This run uses the ASAP7 PDK with modified .lib files. The gates' delay, capacitance and power values were changed, so the results differ from those of the original ASAP7. The other PDK files (.lef, .gds, wire RC) are unchanged.

File: src/rtl/sram10t_access_ctrl.sv
// Two-port access sequencer for a single-ended 10T SRAM macro.
// Round-robin arbitration between ports A and B, then a timed strobe sequence:
//   read : IDLE -> PRE (PRE_CYC) -> RWL (RWL_CYC) -> DONE -> IDLE
//   write: IDLE -> WDRV (1) -> WWL (WWL_CYC) -> DONE -> IDLE
// Ports:
//   clk, rst                 clock, asynchronous active-high reset
//   {a,b}_valid_i/_ready_o   request handshake (ready only in IDLE, only to the granted port)
//   {a,b}_we_i/_addr_i/_wdata_i  request payload
//   {a,b}_rsp_valid_o        one-cycle completion pulse
//   {a,b}_rdata_o            last read data per port
//   arr_*                    array strobes, row address and write data; arr_rbl_data_i sensed data
//   busy_o                   high whenever not IDLE
module sram10t_access_ctrl #(
  parameter int unsigned ADDR_W  = 4,
  parameter int unsigned DATA_W  = 8,
  parameter int unsigned PRE_CYC = 2,
  parameter int unsigned RWL_CYC = 2,
  parameter int unsigned WWL_CYC = 2
) (
  input  logic              clk,
  input  logic              rst,
  input  logic              a_valid_i,
  output logic              a_ready_o,
  input  logic              a_we_i,
  input  logic [ADDR_W-1:0] a_addr_i,
  input  logic [DATA_W-1:0] a_wdata_i,
  output logic              a_rsp_valid_o,
  output logic [DATA_W-1:0] a_rdata_o,
  input  logic              b_valid_i,
  output logic              b_ready_o,
  input  logic              b_we_i,
  input  logic [ADDR_W-1:0] b_addr_i,
  input  logic [DATA_W-1:0] b_wdata_i,
  output logic              b_rsp_valid_o,
  output logic [DATA_W-1:0] b_rdata_o,
  output logic [ADDR_W-1:0] arr_addr_o,
  output logic              arr_pre_o,
  output logic              arr_rwl_o,
  output logic              arr_sense_o,
  output logic              arr_wbl_en_o,
  output logic [DATA_W-1:0] arr_wbl_data_o,
  output logic              arr_wwl_o,
  input  logic [DATA_W-1:0] arr_rbl_data_i,
  output logic              busy_o
);

  typedef enum logic [2:0] {StIdle, StPre, StRwl, StWdrv, StWwl, StDone} state_e;

  state_e            state_q, state_d;
  logic [3:0]        cnt_q, cnt_d;
  logic              prio_q, prio_d;    // 0 = A has priority, 1 = B
  logic              owner_q, owner_d;  // 0 = A, 1 = B
  logic              we_q, we_d;
  logic [ADDR_W-1:0] addr_q, addr_d;
  logic [DATA_W-1:0] wdata_q, wdata_d;
  logic [DATA_W-1:0] a_rdata_q, a_rdata_d;
  logic [DATA_W-1:0] b_rdata_q, b_rdata_d;

  logic pre_q, rwl_q, sense_q, wbl_en_q, wwl_q, a_rsp_q, b_rsp_q, busy_q;

  logic gnt_a, gnt_b;

  assign gnt_a     = a_valid_i & (~b_valid_i | ~prio_q);
  assign gnt_b     = b_valid_i & (~a_valid_i | prio_q);
  assign a_ready_o = (state_q == StIdle) & gnt_a;
  assign b_ready_o = (state_q == StIdle) & gnt_b;

  always_comb begin
    state_d   = state_q;
    cnt_d     = cnt_q;
    prio_d    = prio_q;
    owner_d   = owner_q;
    we_d      = we_q;
    addr_d    = addr_q;
    wdata_d   = wdata_q;
    a_rdata_d = a_rdata_q;
    b_rdata_d = b_rdata_q;

    unique case (state_q)
      StIdle: begin
        if (a_ready_o || b_ready_o) begin
          owner_d = b_ready_o;
          prio_d  = a_ready_o;  // priority passes to the port not just served
          we_d    = b_ready_o ? b_we_i    : a_we_i;
          addr_d  = b_ready_o ? b_addr_i  : a_addr_i;
          wdata_d = b_ready_o ? b_wdata_i : a_wdata_i;
          if (we_d) begin
            state_d = StWdrv;
            cnt_d   = 4'd0;
          end else begin
            state_d = StPre;
            cnt_d   = 4'(PRE_CYC - 1);
          end
        end
      end
      StPre: begin
        if (cnt_q == 4'd0) begin
          state_d = StRwl;
          cnt_d   = 4'(RWL_CYC - 1);
        end else begin
          cnt_d = cnt_q - 4'd1;
        end
      end
      StRwl: begin
        if (cnt_q == 4'd0) begin
          state_d = StDone;
          cnt_d   = 4'd0;
          // Sense amp is enabled this cycle; capture at its closing edge.
          if (owner_q) b_rdata_d = arr_rbl_data_i;
          else         a_rdata_d = arr_rbl_data_i;
        end else begin
          cnt_d = cnt_q - 4'd1;
        end
      end
      StWdrv: begin
        if (cnt_q == 4'd0) begin
          state_d = StWwl;
          cnt_d   = 4'(WWL_CYC - 1);
        end else begin
          cnt_d = cnt_q - 4'd1;
        end
      end
      StWwl: begin
        if (cnt_q == 4'd0) begin
          state_d = StDone;
          cnt_d   = 4'd0;
        end else begin
          cnt_d = cnt_q - 4'd1;
        end
      end
      StDone: begin
        state_d = StIdle;
        cnt_d   = 4'd0;
      end
      default: begin
        state_d = StIdle;
        cnt_d   = 4'd0;
      end
    endcase
  end

  // Strobes are decoded from the next state so they come straight out of flops.
  always_ff @(posedge clk or posedge rst) begin
    if (rst) begin
      state_q   <= StIdle;
      cnt_q     <= 4'd0;
      prio_q    <= 1'b0;
      owner_q   <= 1'b0;
      we_q      <= 1'b0;
      addr_q    <= '0;
      wdata_q   <= '0;
      a_rdata_q <= '0;
      b_rdata_q <= '0;
      pre_q     <= 1'b0;
      rwl_q     <= 1'b0;
      sense_q   <= 1'b0;
      wbl_en_q  <= 1'b0;
      wwl_q     <= 1'b0;
      a_rsp_q   <= 1'b0;
      b_rsp_q   <= 1'b0;
      busy_q    <= 1'b0;
    end else begin
      state_q   <= state_d;
      cnt_q     <= cnt_d;
      prio_q    <= prio_d;
      owner_q   <= owner_d;
      we_q      <= we_d;
      addr_q    <= addr_d;
      wdata_q   <= wdata_d;
      a_rdata_q <= a_rdata_d;
      b_rdata_q <= b_rdata_d;
      pre_q     <= (state_d == StPre);
      rwl_q     <= (state_d == StRwl);
      sense_q   <= (state_d == StRwl) && (cnt_d == 4'd0);
      wbl_en_q  <= (state_d == StWdrv) || (state_d == StWwl);
      wwl_q     <= (state_d == StWwl);
      a_rsp_q   <= (state_d == StDone) && !owner_d;
      b_rsp_q   <= (state_d == StDone) && owner_d;
      busy_q    <= (state_d != StIdle);
    end
  end

  assign a_rsp_valid_o  = a_rsp_q;
  assign b_rsp_valid_o  = b_rsp_q;
  assign a_rdata_o      = a_rdata_q;
  assign b_rdata_o      = b_rdata_q;
  assign arr_addr_o     = addr_q;
  assign arr_wbl_data_o = wdata_q;
  assign arr_pre_o      = pre_q;
  assign arr_rwl_o      = rwl_q;
  assign arr_sense_o    = sense_q;
  assign arr_wbl_en_o   = wbl_en_q;
  assign arr_wwl_o      = wwl_q;
  assign busy_o         = busy_q;

endmodule
File: config.mk
export PLATFORM = asap7
export DESIGN_NAME = sram10t_access_ctrl
export DESIGN_NICKNAME = d
export VERILOG_FILES = /design/src/rtl/sram10t_access_ctrl.sv
export SDC_FILE = /design/constraint.sdc
export NUM_CORES = 1
export LEC_CHECK = 0
export ABC_AREA = 1
export BUFFER_PORTS_ARGS = -buffer_cell BUFx4_ASAP7_75t_R
export CAP_MARGIN = 10
export CORE_ASPECT_RATIO = 1.5
export CORE_MARGIN = 1
export CORE_UTILIZATION = 48
export CORNER = WC
export DETAILED_ROUTE_END_ITERATION = 10
export PLACE_DENSITY_LB_ADDON = 0.12
export SLEW_MARGIN = 20
export SYNTH_ARGS = -nofsm -noshare
export SYNTH_HDL_FRONTEND = slang
export SYNTH_SLANG_ARGS = --single-unit
export TNS_END_PERCENT = 50
export WC_NLDM_LIB_FILES = /design/modified/asap7sc7p5t_AO_RVT_SS_nldm_211120.lib /design/modified/asap7sc7p5t_INVBUF_RVT_SS_nldm_220122.lib /design/modified/asap7sc7p5t_OA_RVT_SS_nldm_211120.lib /design/modified/asap7sc7p5t_SIMPLE_RVT_SS_nldm_211120.lib /design/modified/asap7sc7p5t_SEQ_RVT_SS_nldm_220123.lib
File: constraint.sdc
# times in ps, capacitances in fF
create_clock -name clk -period 363 [get_ports clk]
set_input_delay 18.15 -clock clk [delete_from_list [all_inputs] [get_ports clk]]
set_output_delay 18.15 -clock clk [all_outputs]
set_load 10 [all_outputs]
File: asap7_excerpts/config.mk
# Excerpt of asap7/config.mk
# A value set with ?= is a default, which the design's own settings replace.
export DONT_USE_CELLS          = *x1p*_ASAP7* *xp*_ASAP7*
export DONT_USE_CELLS          += SDF* ICG*
export IO_PLACER_H             ?= M4
export IO_PLACER_V             ?= M5
export MIN_ROUTING_LAYER       ?= M2
export MIN_CLK_ROUTING_LAYER   ?= M4
export MAX_ROUTING_LAYER       ?= M7
File: asap7_excerpts/tech.lef
# Excerpt of asap7/lef/asap7_tech_1x_201209.lef
LAYER M2
  TYPE ROUTING ;
  DIRECTION HORIZONTAL ;
  WIDTH 0.018 ;
  PITCH 0.045 0.036 ;
END M2
LAYER M3
  TYPE ROUTING ;
  DIRECTION VERTICAL ;
  PITCH 0.036 ;
  WIDTH 0.018 ;
END M3
LAYER M4
  TYPE ROUTING ;
  DIRECTION HORIZONTAL ;
  PITCH 0.048 ;
  WIDTH 0.024 ;
END M4
LAYER M5
  TYPE ROUTING ;
  DIRECTION VERTICAL ;
  PITCH 0.048 ;
  WIDTH 0.024 ;
END M5
LAYER M6
  TYPE ROUTING ;
  DIRECTION HORIZONTAL ;
  PITCH 0.064 ;
  WIDTH 0.032 ;
END M6
LAYER M7
  TYPE ROUTING ;
  DIRECTION VERTICAL ;
  PITCH 0.064 ;
  WIDTH 0.032 ;
  TYPE ROUTING ;
  DIRECTION VERTICAL ;
END M7
# Excerpt of asap7/lef/asap7sc7p5t_28_R_1x_220121a.lef
SITE asap7sc7p5t
  CLASS CORE ;
  SIZE 0.054 BY 0.270 ;
END asap7sc7p5t
File: asap7_excerpts/setRC.tcl
# Excerpt of asap7/setRC.tcl
# Resistance in kohm and capacitance in fF, per um of wire. Final timing uses extracted values instead.
set_layer_rc -layer M2 -resistance 4.62311E-02 -capacitance 1.84542E-01
set_layer_rc -layer M3 -resistance 3.63251E-02 -capacitance 1.53955E-01
set_layer_rc -layer M4 -resistance 2.03083E-02 -capacitance 1.89434E-01
set_layer_rc -layer M5 -resistance 1.93005E-02 -capacitance 1.71593E-01
set_layer_rc -layer M6 -resistance 1.18619E-02 -capacitance 1.76146E-01
set_layer_rc -layer M7 -resistance 1.25311E-02 -capacitance 1.47030E-01
set_wire_rc -signal -resistance 3.23151E-02 -capacitance 1.73323E-01
set_wire_rc -clock -resistance 5.13971E-02 -capacitance 1.44549E-01
File: asap7_excerpts/modified/cells.lib
/* Modified .lib (not the original ASAP7 values) */
/* An excerpt, not the whole library; the values are the modified ones that the flow read. It holds,
   for a selection of cell families, the type with the most total area after synthesis of run 1.
   Some cells of the worst setup path after synthesis of run 1 are included. Some of that path's
   arcs have their delay table, with only the index points near the path's slews and loads. Of an
   arc's conditions, only those that set its delay on the path are kept. Further tables are
   examples, with their first few index points only. All files have the units and conditions of the
   first. Other cells, attributes and tables are omitted. */
/* /design/modified/asap7sc7p5t_AO_RVT_SS_nldm_211120.lib (modified) */
library (asap7sc7p5t_AO_RVT_SS_nldm_211120) {
  delay_model : table_lookup;
  capacitive_load_unit (1,ff);
  leakage_power_unit : "1pW";
  time_unit : "1ps";
  voltage_unit : "1V";
  input_threshold_pct_fall : 50;
  input_threshold_pct_rise : 50;
  nom_voltage : 0.63;
  output_threshold_pct_fall : 50;
  output_threshold_pct_rise : 50;
  slew_lower_threshold_pct_fall : 10;
  slew_lower_threshold_pct_rise : 10;
  slew_upper_threshold_pct_fall : 90;
  slew_upper_threshold_pct_rise : 90;
  lu_table_template (delay_template_7x7_x1) {
    variable_1 : input_net_transition;
    variable_2 : total_output_net_capacitance;
  }
  power_lut_template (power_template_7x7_x1) {
    variable_1 : input_transition_time;
    variable_2 : total_output_net_capacitance;
  }
  cell (AO21x1_ASAP7_75t_R) {
    area : 0.08748;
    leakage_power () {
      value : 893.519;
    }
    pin (Y) {
      direction : output;
      function : "(A1 * A2) + (B)";
      max_capacitance : 46.08;
      internal_power () {
        related_pin : "B";
        when : "(!A1 * !A2)";
        rise_power (power_template_7x7_x1) {
          index_1 ("5, 10");
          index_2 ("0.72, 1.44, 2.88");
          values ( \
            "0.0503661, 0.0520184, 0.0532811", \
            "0.0489072, 0.0506234, 0.0520054" \
          );
        }
      }
    }
    pin (A1) {
      direction : input;
      capacitance : 0.4682;
    }
    pin (A2) {
      direction : input;
      capacitance : 0.480709;
    }
    pin (B) {
      direction : input;
      capacitance : 0.481518;
    }
  }
  cell (AO22x1_ASAP7_75t_R) {
    area : 0.13122;
    pin (Y) {
      direction : output;
      function : "(A1 * A2) + (B1 * B2)";
      max_capacitance : 46.08;
      timing () {
        related_pin : "B1";
        timing_sense : positive_unate;
        timing_type : combinational;
        when : "(!A1 * A2 * B2)";
        cell_rise (delay_template_7x7_x1) {
          index_1 ("5, 10, 20");
          index_2 ("0.72, 1.44");
          values ( \
            "25.7866, 30.7079", \
            "26.8999, 31.8193", \
            "29.0758, 33.988" \
          );
        }
      }
    }
    pin (A1) {
      direction : input;
      capacitance : 0.316148;
    }
    pin (A2) {
      direction : input;
      capacitance : 0.346418;
    }
    pin (B1) {
      direction : input;
      capacitance : 0.336527;
    }
    pin (B2) {
      direction : input;
      capacitance : 0.359797;
    }
  }
}
/* /design/modified/asap7sc7p5t_INVBUF_RVT_SS_nldm_220122.lib (modified) */
library (asap7sc7p5t_INVBUF_RVT_SS_nldm_211120) {
  lu_table_template (delay_template_7x7_x1) {
    variable_1 : input_net_transition;
    variable_2 : total_output_net_capacitance;
  }
  power_lut_template (power_template_7x7_x1) {
    variable_1 : input_transition_time;
    variable_2 : total_output_net_capacitance;
  }
  cell (BUFx2_ASAP7_75t_R) {
    area : 0.0729;
    leakage_power () {
      value : 1376.71;
    }
    pin (Y) {
      direction : output;
      function : "A";
      max_capacitance : 92.16;
    }
    pin (A) {
      direction : input;
      capacitance : 0.56728;
    }
  }
  cell (BUFx3_ASAP7_75t_R) {
    area : 0.08748;
    pin (Y) {
      direction : output;
      function : "A";
      max_capacitance : 92.16;
      timing () {
        related_pin : "A";
        timing_sense : positive_unate;
        timing_type : combinational;
        cell_rise (delay_template_7x7_x1) {
          index_1 ("10, 20, 40");
          index_2 ("1.44, 2.88, 5.76");
          values ( \
            "21.514, 24.9722, 31.14", \
            "24.9717, 28.4069, 34.5661", \
            "31.1407, 34.6156, 40.7471" \
          );
        }
      }
    }
    pin (A) {
      direction : input;
      capacitance : 0.658232;
    }
  }
  cell (INVx1_ASAP7_75t_R) {
    area : 0.04374;
    leakage_power () {
      value : 374.794;
    }
    pin (Y) {
      direction : output;
      function : "!A";
      max_capacitance : 46.08;
      timing () {
        related_pin : "A";
        timing_sense : negative_unate;
        timing_type : combinational;
        cell_rise (delay_template_7x7_x1) {
          index_1 ("5, 10");
          index_2 ("0.72, 1.44, 2.88");
          values ( \
            "10.4328, 15.3545, 25.0726", \
            "12.2908, 17.2464, 26.9757" \
          );
        }
      }
      internal_power () {
        related_pin : "A";
        rise_power (power_template_7x7_x1) {
          index_1 ("5, 10");
          index_2 ("0.72, 1.44, 2.88");
          values ( \
            "0.0862906, 0.0876226, 0.0885696", \
            "0.0838238, 0.0857226, 0.0868388" \
          );
        }
      }
    }
    pin (A) {
      direction : input;
      capacitance : 0.422499;
    }
  }
}
/* /design/modified/asap7sc7p5t_OA_RVT_SS_nldm_211120.lib (modified) */
library (asap7sc7p5t_OA_RVT_SS_nldm_211120) {
  lu_table_template (delay_template_7x7_x1) {
    variable_1 : input_net_transition;
    variable_2 : total_output_net_capacitance;
  }
  cell (OAI21x1_ASAP7_75t_R) {
    area : 0.11664;
    leakage_power () {
      value : 1336.45;
    }
    pin (Y) {
      direction : output;
      function : "(!A1 * !A2) + (!B)";
      max_capacitance : 46.08;
      timing () {
        related_pin : "A1";
        timing_sense : negative_unate;
        timing_type : combinational;
        cell_rise (delay_template_7x7_x1) {
          index_1 ("5, 10, 20");
          index_2 ("0.72, 1.44, 2.88");
          values ( \
            "18.4368, 24.1417, 35.3765", \
            "20.1579, 25.8358, 37.1513", \
            "23.849, 29.5412, 40.8774" \
          );
        }
      }
    }
    pin (A1) {
      direction : input;
      capacitance : 1.07965;
    }
    pin (A2) {
      direction : input;
      capacitance : 0.918085;
    }
    pin (B) {
      direction : input;
      capacitance : 1.22594;
    }
  }
}
/* /design/modified/asap7sc7p5t_SIMPLE_RVT_SS_nldm_211120.lib (modified) */
library (asap7sc7p5t_SIMPLE_RVT_SS_nldm_211120) {
  lu_table_template (delay_template_7x7_x1) {
    variable_1 : input_net_transition;
    variable_2 : total_output_net_capacitance;
  }
  cell (AND2x2_ASAP7_75t_R) {
    area : 0.08748;
    leakage_power () {
      value : 1761.6;
    }
    pin (Y) {
      direction : output;
      function : "(A * B)";
      max_capacitance : 92.16;
    }
    pin (A) {
      direction : input;
      capacitance : 0.425121;
    }
    pin (B) {
      direction : input;
      capacitance : 0.465869;
    }
  }
  cell (AND3x1_ASAP7_75t_R) {
    area : 0.08748;
    pin (Y) {
      direction : output;
      function : "(A * B * C)";
      max_capacitance : 46.08;
      timing () {
        related_pin : "A";
        timing_sense : positive_unate;
        timing_type : combinational;
        cell_rise (delay_template_7x7_x1) {
          index_1 ("80, 160");
          index_2 ("0.72, 1.44");
          values ( \
            "43.566, 48.6757", \
            "54.5755, 59.8177" \
          );
        }
      }
    }
    pin (A) {
      direction : input;
      capacitance : 0.521235;
    }
    pin (B) {
      direction : input;
      capacitance : 0.485576;
    }
    pin (C) {
      direction : input;
      capacitance : 0.484826;
    }
  }
  cell (NAND3x1_ASAP7_75t_R) {
    area : 0.16038;
    leakage_power () {
      value : 598.817;
    }
    pin (Y) {
      direction : output;
      function : "(!A) + (!B) + (!C)";
      max_capacitance : 46.08;
      timing () {
        related_pin : "A";
        timing_sense : negative_unate;
        timing_type : combinational;
        cell_rise (delay_template_7x7_x1) {
          index_1 ("5, 10, 20");
          index_2 ("0.72, 1.44, 2.88");
          values ( \
            "13.9544, 18.9288, 28.1381", \
            "15.389, 20.2784, 29.7744", \
            "18.7646, 23.5524, 32.9749" \
          );
        }
      }
    }
    pin (A) {
      direction : input;
      capacitance : 0.96424;
    }
    pin (B) {
      direction : input;
      capacitance : 0.936888;
    }
    pin (C) {
      direction : input;
      capacitance : 0.895424;
    }
  }
  cell (NOR2x2_ASAP7_75t_R) {
    area : 0.1458;
    leakage_power () {
      value : 1595.99;
    }
    pin (Y) {
      direction : output;
      function : "(!A * !B)";
      max_capacitance : 92.16;
      timing () {
        related_pin : "A";
        timing_sense : negative_unate;
        timing_type : combinational;
        cell_rise (delay_template_7x7_x1) {
          index_1 ("5, 10");
          index_2 ("1.44, 2.88");
          values ( \
            "19.7519, 26.4341", \
            "22.048, 28.7767" \
          );
        }
      }
    }
    pin (A) {
      direction : input;
      capacitance : 1.48431;
    }
    pin (B) {
      direction : input;
      capacitance : 1.58032;
    }
  }
  cell (OR3x1_ASAP7_75t_R) {
    area : 0.08748;
    leakage_power () {
      value : 612.887;
    }
    pin (Y) {
      direction : output;
      function : "(A) + (B) + (C)";
      max_capacitance : 46.08;
      timing () {
        related_pin : "A";
        timing_sense : positive_unate;
        timing_type : combinational;
        cell_rise (delay_template_7x7_x1) {
          index_1 ("5, 10, 20");
          index_2 ("0.72, 1.44");
          values ( \
            "21.9459, 27.5056", \
            "23.9354, 29.5225", \
            "27.9031, 33.4605" \
          );
        }
      }
    }
    pin (A) {
      direction : input;
      capacitance : 0.571146;
    }
    pin (B) {
      direction : input;
      capacitance : 0.531339;
    }
    pin (C) {
      direction : input;
      capacitance : 0.531881;
    }
  }
  cell (TIEHIx1_ASAP7_75t_R) {
    area : 0.04374;
    leakage_power () {
      value : 0.86896;
    }
    pin (H) {
      direction : output;
      function : "1";
    }
  }
  cell (XNOR2x2_ASAP7_75t_R) {
    area : 0.16038;
    leakage_power () {
      value : 1475.98;
    }
    pin (Y) {
      direction : output;
      function : "(A * B) + (!A * !B)";
      max_capacitance : 92.16;
      timing () {
        related_pin : "A";
        timing_sense : positive_unate;
        timing_type : combinational;
        when : "B";
        cell_rise (delay_template_7x7_x1) {
          index_1 ("5, 10");
          index_2 ("1.44, 2.88, 5.76");
          values ( \
            "32.5482, 38.5549, 48.9336", \
            "33.8989, 39.9078, 50.2875" \
          );
        }
      }
    }
    pin (A) {
      direction : input;
      capacitance : 0.676643;
    }
    pin (B) {
      direction : input;
      capacitance : 0.644093;
    }
  }
}
/* /design/modified/asap7sc7p5t_SEQ_RVT_SS_nldm_220123.lib (modified) */
library (asap7sc7p5t_SEQ_RVT_SS_nldm_220123) {
  lu_table_template (delay_template_7x7) {
    variable_1 : input_net_transition;
    variable_2 : total_output_net_capacitance;
  }
  power_lut_template (passive_power_template_7x1) {
    variable_1 : input_transition_time;
  }
  cell (DFFASRHQNx1_ASAP7_75t_R) {
    area : 0.37908;
    leakage_power () {
      value : 3844.21;
    }
    pin (QN) {
      direction : output;
      function : "IQN";
      max_capacitance : 46.08;
      timing () {
        related_pin : "CLK";
        timing_sense : non_unate;
        timing_type : rising_edge;
        cell_rise (delay_template_7x7) {
          index_1 ("5, 10, 20");
          index_2 ("2.88, 5.76");
          values ( \
            "119.34, 146.787", \
            "121.619, 149.065", \
            "126.204, 153.65" \
          );
        }
      }
    }
    pin (CLK) {
      direction : input;
      capacitance : 0.48606;
      internal_power () {
        when : "(!D * !RESETN * !SETN * !QN)";
        rise_power (passive_power_template_7x1) {
          index_1 ("5, 10, 20");
          values ( \
            "0.154956, 0.153808, 0.15199" \
          );
        }
      }
    }
    pin (D) {
      direction : input;
      capacitance : 0.591148;
    }
    pin (RESETN) {
      direction : input;
      capacitance : 0.788508;
    }
    pin (SETN) {
      direction : input;
      capacitance : 1.14958;
    }
    ff (IQN,IQNN) {
      clear : "!SETN";
      clocked_on : "CLK";
      next_state : "!D";
      preset : "!RESETN";
    }
  }
}
# results with the modified .lib
Use of the excerpt's cells after synthesis of run 1
Instances and area: DFFASRHQNx1 (count 45, total area 17.059 µm²); AO21x1 (count 31, total area 2.712 µm²); INVx1 (count 60, total area 2.624 µm²); AND2x2 (count 23, total area 2.012 µm²); AO22x1 (count 12, total area 1.575 µm²); NAND3x1 (count 8, total area 1.283 µm²); OR3x1 (count 12, total area 1.050 µm²); BUFx2 (count 8, total area 0.583 µm²); AND3x1 (count 6, total area 0.525 µm²); XNOR2x2 (count 1, total area 0.160 µm²); NOR2x2 (count 1, total area 0.146 µm²); OAI21x1 (count 1, total area 0.117 µm²); BUFx3 (count 1, total area 0.087 µm²); TIEHIx1 (count 1, total area 0.044 µm²); types not in the excerpt (11) (count 42, total area 4.855 µm²); all cells (count 252, total area 34.832 µm²).

Slew, load and delay along the worst setup path after synthesis of run 1
OpenSTA, ideal clock, no wires.

Kind: flip-flop to flip-flop. Clock arrival at the launching flip-flop: 0.0 ps.

Arc by arc: DFFASRHQNx1 (pins CLK to QN, transitions rise to rise, slew at the input 0.0 ps, load capacitance 5.16 fF, arc delay 138.8 ps); AND3x1 (pins A to Y, transitions rise to rise, slew at the input 114.1 ps, load capacitance 0.66 fF, arc delay 47.8 ps); BUFx3 (pins A to Y, transitions rise to rise, slew at the input 18.9 ps, load capacitance 4.61 fF, arc delay 31.7 ps); AND2x2 (pins B to Y, transitions rise to rise, slew at the input 25.9 ps, load capacitance 2.48 fF, arc delay 33.0 ps); BUFx2 (pins A to Y, transitions rise to rise, slew at the input 22.2 ps, load capacitance 14.30 fF, arc delay 67.4 ps); AO21x1 (pins B to Y, transitions rise to rise, slew at the input 97.7 ps, load capacitance 0.34 fF, arc delay 33.3 ps); AO22x1 (pins B1 to Y, transitions rise to rise, slew at the input 12.6 ps, load capacitance 0.59 fF, arc delay 26.6 ps).

Arrival time: 378.5 ps. Required time: 319.0 ps. Setup slack: -59.5 ps.

# results with the modified .lib
==> results.sh, run 1 <==
export IMPL_status="finished, violations left"
export IMPL_violations="negative setup slack"
export IMPL_dr_total_vias=2931
export IMPL_end_kind="register"
export IMPL_p_per_area_mw_per_mm2=13210
export IMPL_grt_pass1_wl_um=1329
export IMPL_drc=0
export IMPL_crit_path_top_delay_cell="DFFASRHQNx1"
export IMPL_ctsHtreeMaxLevel=2
export IMPL_worst_r2r_setup_slack_ps=-33
export IMPL_setup_tns_ps=-517.3
export IMPL_synthFlopType="DFFASRHQNx1"
export IMPL_async_flop_share_pct=100.0
export IMPL_m4_length_um=79
export IMPL_finalPower_w=0.0007299
export IMPL_min_period_ps=395.8
export IMPL_n_antenna_cell=0
export IMPL_relSlewSlack_pct=33.68
export IMPL_yosys_warnings=1
export IMPL_num_fill_cells=333
export IMPL_grt_pass1_vias=3007
export IMPL_die_area_um2=111.3
export IMPL_max_vdd_ir_drop_mv=3.832
export IMPL_routedWlPerCell_um=1.506
export IMPL_synth_seq_cells=45
export IMPL_max_freq_ghz=2.526
export IMPL_die_height_um=12.43
export IMPL_synthTopCellsByArea="DFFASRHQNx1 49%, AO21x1 7.8%, INVx1 7.5%"
export IMPL_critPathRequiredTime_ps=412
export IMPL_yosysUniqueCellTypes=25
export IMPL_rsz0062_at_grt="true"
export IMPL_io_buffers=75
export IMPL_wl_m3_um=449
export IMPL_crit_fanout=4
export IMPL_hold_ws_ps=5.784
export IMPL_gr_total_overflow=0
export IMPL_maxCapViolations=0
export IMPL_worstMarginPinSlew_ps=212.2
export IMPL_yosys_top_cells_count="60 x INVx1, 45 x DFFASRHQNx1, 31 x AO21x1, 23 x AND2x2, 14 x AOI21x1"
export IMPL_post_synth_top_count_cell="INVx1"
export IMPL_cp_depth=10
export IMPL_gr_usage_all_layers_pct=9.534
export IMPL_rr_startpoint="state_q[1]"
export IMPL_path_clk_slew_ps=70
export IMPL_initial_core_util_pct=49.12
export IMPL_numClockSinks=45
export IMPL_insertion_delay_ps=84
export IMPL_synth_top_cell_by_area="DFFASRHQNx1"
export IMPL_r2r_cells=10
export IMPL_whs_path_depth=7
export IMPL_p_leak_nw=439.8
export IMPL_slew_violations=0
export IMPL_cts_path_max_buffers=2
export IMPL_start_kind="register"
export IMPL_ys_seq_area_share_pct=48.97
export IMPL_cp_arrival_ps=445
export IMPL_coreArea_um2=70.92
export IMPL_reg2reg_to="arr_sense_o"
export IMPL_ant_nets=0
export IMPL_syn2layout_area_growth_pct=58.60
export IMPL_crit_family="flip-flops"
export IMPL_cp_slowest_stage_delay_ps=129
export IMPL_io_pins=76
export IMPL_clock_root_buffer="BUFx2"
export IMPL_netlist_area_um2=34.83
export IMPL_hold_violations=0
export IMPL_wl_m2_um=232
export IMPL_drt_iter0_drc=33
export IMPL_cts_tree="built"
export IMPL_layout_worst_path_cycle_share_pct=109.0
export IMPL_top_layer_used="M5"
export IMPL_first_pass_iters=3
export IMPL_synthCells=252
export IMPL_crit_type="register to register"
export IMPL_hpwl_um=567.9
export IMPL_vias_per_cell=5.448
export IMPL_num_rows=38
export IMPL_dieWidth_um=8.955
export IMPL_syn_area_per_cell_um2=0.1382
export IMPL_crit_buf_inv=4
export IMPL_synth_top_area_share_pct=48.97
export IMPL_regArea_um2=17.06
export IMPL_nets=499
export IMPL_gp_congestion=0.5572
export IMPL_grt_max_degree=46
export IMPL_hp_class="input pin to register"
export IMPL_min_from="a_we_i"
export IMPL_wl_um=810
export IMPL_final_setup_skew_ps=11.02
export IMPL_setup_violations=28
export IMPL_fin_ws_ps=-32.81
export IMPL_cp_startpoint="state_q[1]"
export IMPL_multi_input_area_um2=14.51
export IMPL_path_cells="BUFx3, BUFx6f, NAND3x2, NAND2x2, BUFx3, AOI21x1, INVx2, AOI21x1, NAND2x2, NOR2x2"
export IMPL_drive_gt1_share_pct=50.22
export IMPL_cts_made_buffers=5
export IMPL_hold_end="cnt_q[0]"
kinds of logic (layout without fill, tap and decap cells):
kind of cell,Yosys count,count (layout),share of synthesized area (%)
compound gates,60,60,18.29
xor+xnor,2,2,0.9209
buf+inv,78,244,11.01
flops,45,45,48.97
other cells,1,45,0.1256
simple gates,66,66,20.68
registers in the layout (all words and copies together) (netlist names):
| register | count |
|---|---|
| b_rsp_valid_o | 1 |
| a_rdata_o | 8 |
| arr_wbl_en_o | 1 |
| state_q | 3 |
| a_rsp_valid_o | 1 |
| b_rdata_o | 8 |
| arr_rwl_o | 1 |
| arr_sense_o | 1 |
| owner_q | 1 |
| cnt_q | 4 |
| prio_q | 1 |
| arr_wwl_o | 1 |
| busy_o | 1 |
| arr_wbl_data_o | 8 |
| arr_pre_o | 1 |
| arr_addr_o | 4 |
layer usage:
metal / vias up / track usage (%)
M2: 1537 / 16.88
M3: 190 / 22.61
M5: 0 / 3.701
M7: - / 0
M6: 0 / 0
M4: 53 / 2.839
M1: 1151 / -
stage by stage:
step	cells	area [µm²]	utilization, %	worst slack (ps)
global placement	465	48.17	67.93	-11.71
detailed placement	465	48.17	67.93	-16.76
CTS	535	54.81	77.28	-32.38
floorplan	296	36.99	-	-27.40
finish	538	55.24	77.90	-32.81
global route	538	55.24	77.90	-45.95
worst max path at each step:
stage,end,slack [ps]
after global placement,arr_wbl_data_o[3],-12
after detailed placement,arr_sense_o,-17
after global routing,arr_sense_o,-46
after CTS,arr_sense_o,-32
final,arr_sense_o,-33
after floorplan,arr_sense_o,-27
cells in the final DEF, fill, tap and decap left out, types with 2 or more instances in the layout:
cell type	n
INVx1	53
AND2x2	20
AND3x4	2
INVx2	10
INVx5	2
BUFx4	73
OR3x1	12
AO22x1	12
NAND3x1	7
INVx3	5
BUFx3	14
DFFASRHQNx1	45
TIEHIx1	45
BUFx2	78
NAND2x1	4
BUFx6f	5
AND3x1	3
BUFx12f	2
AND2x4	3
AOI21x1	14
AND4x1	2
NAND2x2	7
AO21x1	31
NAND3x2	3
report_power, final:
group	switching, W	internal, W	total [W]	leakage [nW]
combinational	0.000355	0.000173	0.000528	336
clock	0.0000431	0.0000128	0.0000559	6.82
sequential	0.0000128	0.000133	0.000146	97.4
worst min-delay path, stage by stage:
cell and delay [ps]:
BUFx4 25, AOI21x1 9, INVx1 17, AOI21x1 15, AOI21x1 15, BUFx3 24
INVx2 8
final cells by class:
type / instances / share of cell area [%]
inverters: 69 / 6.070
clock inverters: 3 / 0.9501
tie cells: 45 / 3.563
flip-flops and latches: 45 / 30.88
clock buffers: 5 / 0.6598
well taps: 76 / 4.012
repair buffers: 167 / 27.61
multi-input cells: 128 / 26.26
repair_timing:
| item | 4_1_cts | 5_1_grt |
|---|---|---|
| hold buffers | 54 | 0 |
| setup buffers | 8 | 3 |
| endpoints found under the setup margin | 41 | 44 |
| endpoints found under the hold margin | 74 | 0 |
| pin swaps | 14 | 9 |
| gates resized for setup | 32 | 7 |
No activity file was read; power rests on OpenSTA's default activity.
==> run 2: changes to the inputs <==
- REMOVE_ABC_BUFFERS: default -> 1
# results with the modified .lib
==> results.sh, run 2 (synthesis results as in run 1) <==
export IMPL_end_kind="register"
export IMPL_initial_core_util_pct=49.12
export IMPL_drc=0
export IMPL_p_per_area_mw_per_mm2=13180
export IMPL_nets=510
export IMPL_dp_cells=470
export IMPL_fin_ws_ps=-21.35
export IMPL_n_antenna_cell=0
export IMPL_hold_violations=0
export IMPL_clock_root_buffer="BUFx2"
export IMPL_min_from="b_we_i"
export IMPL_relSlewSlack_pct=31.58
export IMPL_cts_tree="built"
export IMPL_die_height_um=12.43
export IMPL_final_common_cell="BUFx2"
export IMPL_dieWidth_um=8.955
export IMPL_wl_m3_um=472
export IMPL_drt_iter0_drc=57
export IMPL_r2r_cells=8
export IMPL_rsz0062_at_grt="true"
export IMPL_grt_max_degree=46
export IMPL_critPathRequiredTime_ps=416
export IMPL_post_place_ws_ps=-20.40
export IMPL_num_rows=38
export IMPL_max_vdd_ir_drop_mv=3.384
export IMPL_ant_nets=0
export IMPL_rr_startpoint="state_q[0]"
export IMPL_setup_tns_ps=-387.8
export IMPL_slew_violations=0
export IMPL_grt_pass1_wl_um=1295
export IMPL_wl_m2_um=261
export IMPL_grt_pass1_vias=2922
export IMPL_dr_total_vias=2991
export IMPL_fin_cells=549
export IMPL_maxCapViolations=0
export IMPL_fin_area_um2=56.34
export IMPL_max_freq_ghz=2.602
export IMPL_place_area_um2=48.62
export IMPL_min_period_ps=384.4
export IMPL_gp_congestion=0.5412
export IMPL_vias_per_cell=5.448
export IMPL_io_pins=76
export IMPL_cts_made_buffers=5
export IMPL_drive_gt1_share_pct=53.70
export IMPL_ctsHtreeMaxLevel=2
export IMPL_syn2layout_area_growth_pct=61.74
export IMPL_setup_violations=37
export IMPL_m4_length_um=71
export IMPL_path_clk_slew_ps=57
export IMPL_final_setup_skew_ps=10.11
export IMPL_finalPower_w=0.0007425
export IMPL_first_pass_iters=3
export IMPL_cts_path_max_buffers=2
export IMPL_p_leak_nw=466.5
export IMPL_violations="negative setup slack"
export IMPL_wl_um=864
export IMPL_whs_path_depth=6
export IMPL_io_buffers=75
export IMPL_gr_total_overflow=0
export IMPL_status="finished, violations left"
export IMPL_cp_arrival_ps=437
export IMPL_hold_end="cnt_q[0]"
export IMPL_hpwl_um=570.6
export IMPL_routedWlPerCell_um=1.574
export IMPL_gr_usage_all_layers_pct=9.321
export IMPL_crit_type="register to register"
export IMPL_worst_r2r_setup_slack_ps=-21
export IMPL_hp_class="input pin to register"
export IMPL_worstMarginPinSlew_ps=218.9
export IMPL_reg2reg_to="arr_sense_o"
export IMPL_insertion_delay_ps=82
export IMPL_final_cell_mix="84 x BUFx2, 74 x BUFx4, 55 x INVx1"
export IMPL_coreArea_um2=70.92
export IMPL_numClockSinks=45
export IMPL_start_kind="register"
export IMPL_crit_fanout=5
export IMPL_die_area_um2=111.3
export IMPL_layout_worst_path_cycle_share_pct=105.9
## run 2: cell count changes in the layout (fill, tap and decap cells not counted), moves of 2 or more
cell and delta:
INVx1 +2, AND2x4 -3, AO22x1 -12, BUFx12f +2, INVx5 -2, BUFx2 +6, BUFx6f -2, AO22x2 +12
BUFx3 +4, AND2x6 +2
## run 2: cell type report
class                   count  area (µm²)
multi-input cells         128       14.81
repair buffers            178       16.23
flip-flops and latches     45       17.06
clock inverters             2     0.08748
well taps                  76       2.216
tie cells                  45       1.968
clock buffers               6      0.6269
inverters                  69       3.339
fillers                   350       14.58
## run 2: repair_timing
| item | in CTS | in global routing |
|---|---|---|
| hold buffers | 45 | 11 |
| pin swaps | 15 | 16 |
| hold endpoints to repair | 75 | 6 |
| cloned | 0 | 1 |
| setup endpoints to repair | 38 | 44 |
| gates resized for setup | 37 | 11 |
| setup buffers | 7 | 7 |
## run 2: worst max path at each step
stage                           from      endpoint  slack, ps  cells past startpoint
after floorplan           state_q[2]   arr_sense_o        -80                      7
after global placement    state_q[2]   arr_sense_o        -15                      9
after detailed placement  state_q[1]  arr_wbl_en_o        -20                      9
after CTS                     prio_q  arr_wbl_en_o        -21                     10
after global routing          prio_q  arr_wbl_en_o        -34                     10
final                     state_q[0]   arr_sense_o        -21                      8
## run 2: through the flow
stage	hold WS [ps]	utilization [%]
3_3_place_gp	76.66	68.57
3_5_place_dp	77.04	68.57
2_1_floorplan	41.21	-
5_1_grt	6.932	79.44
4_1_cts	0.04344	77.04
6_report	8.397	79.44
## run 2: worst max-delay path, cell delays in order, from the launching register on
cell and delay, ps:
DFFASRHQNx1 120, BUFx3 45, AND3x4 45, NAND3x1 29
NAND3x1 25, BUFx3 30, AOI21x1 23, NAND2x2 18
NOR2x2 22
## run 2: power breakdown
part / internal [W] / total [W] / switching, W
combinational: 0.000179 / 0.000541 / 0.000362
clock: 0.0000160 / 0.0000553 / 0.0000393
sequential: 0.000133 / 0.000146 / 0.0000130
total: 0.000328 / 0.000742 / 0.000414
## run 2: layer usage
metal	track usage (%)	up-vias	share of wire (%)
M1	-	1172	-
M2	16.67	1579	30
M3	21.76	191	55
M4	2.687	49	8.2
M5	4.009	0	6.8
M6	0	0	0
M7	0	-	0
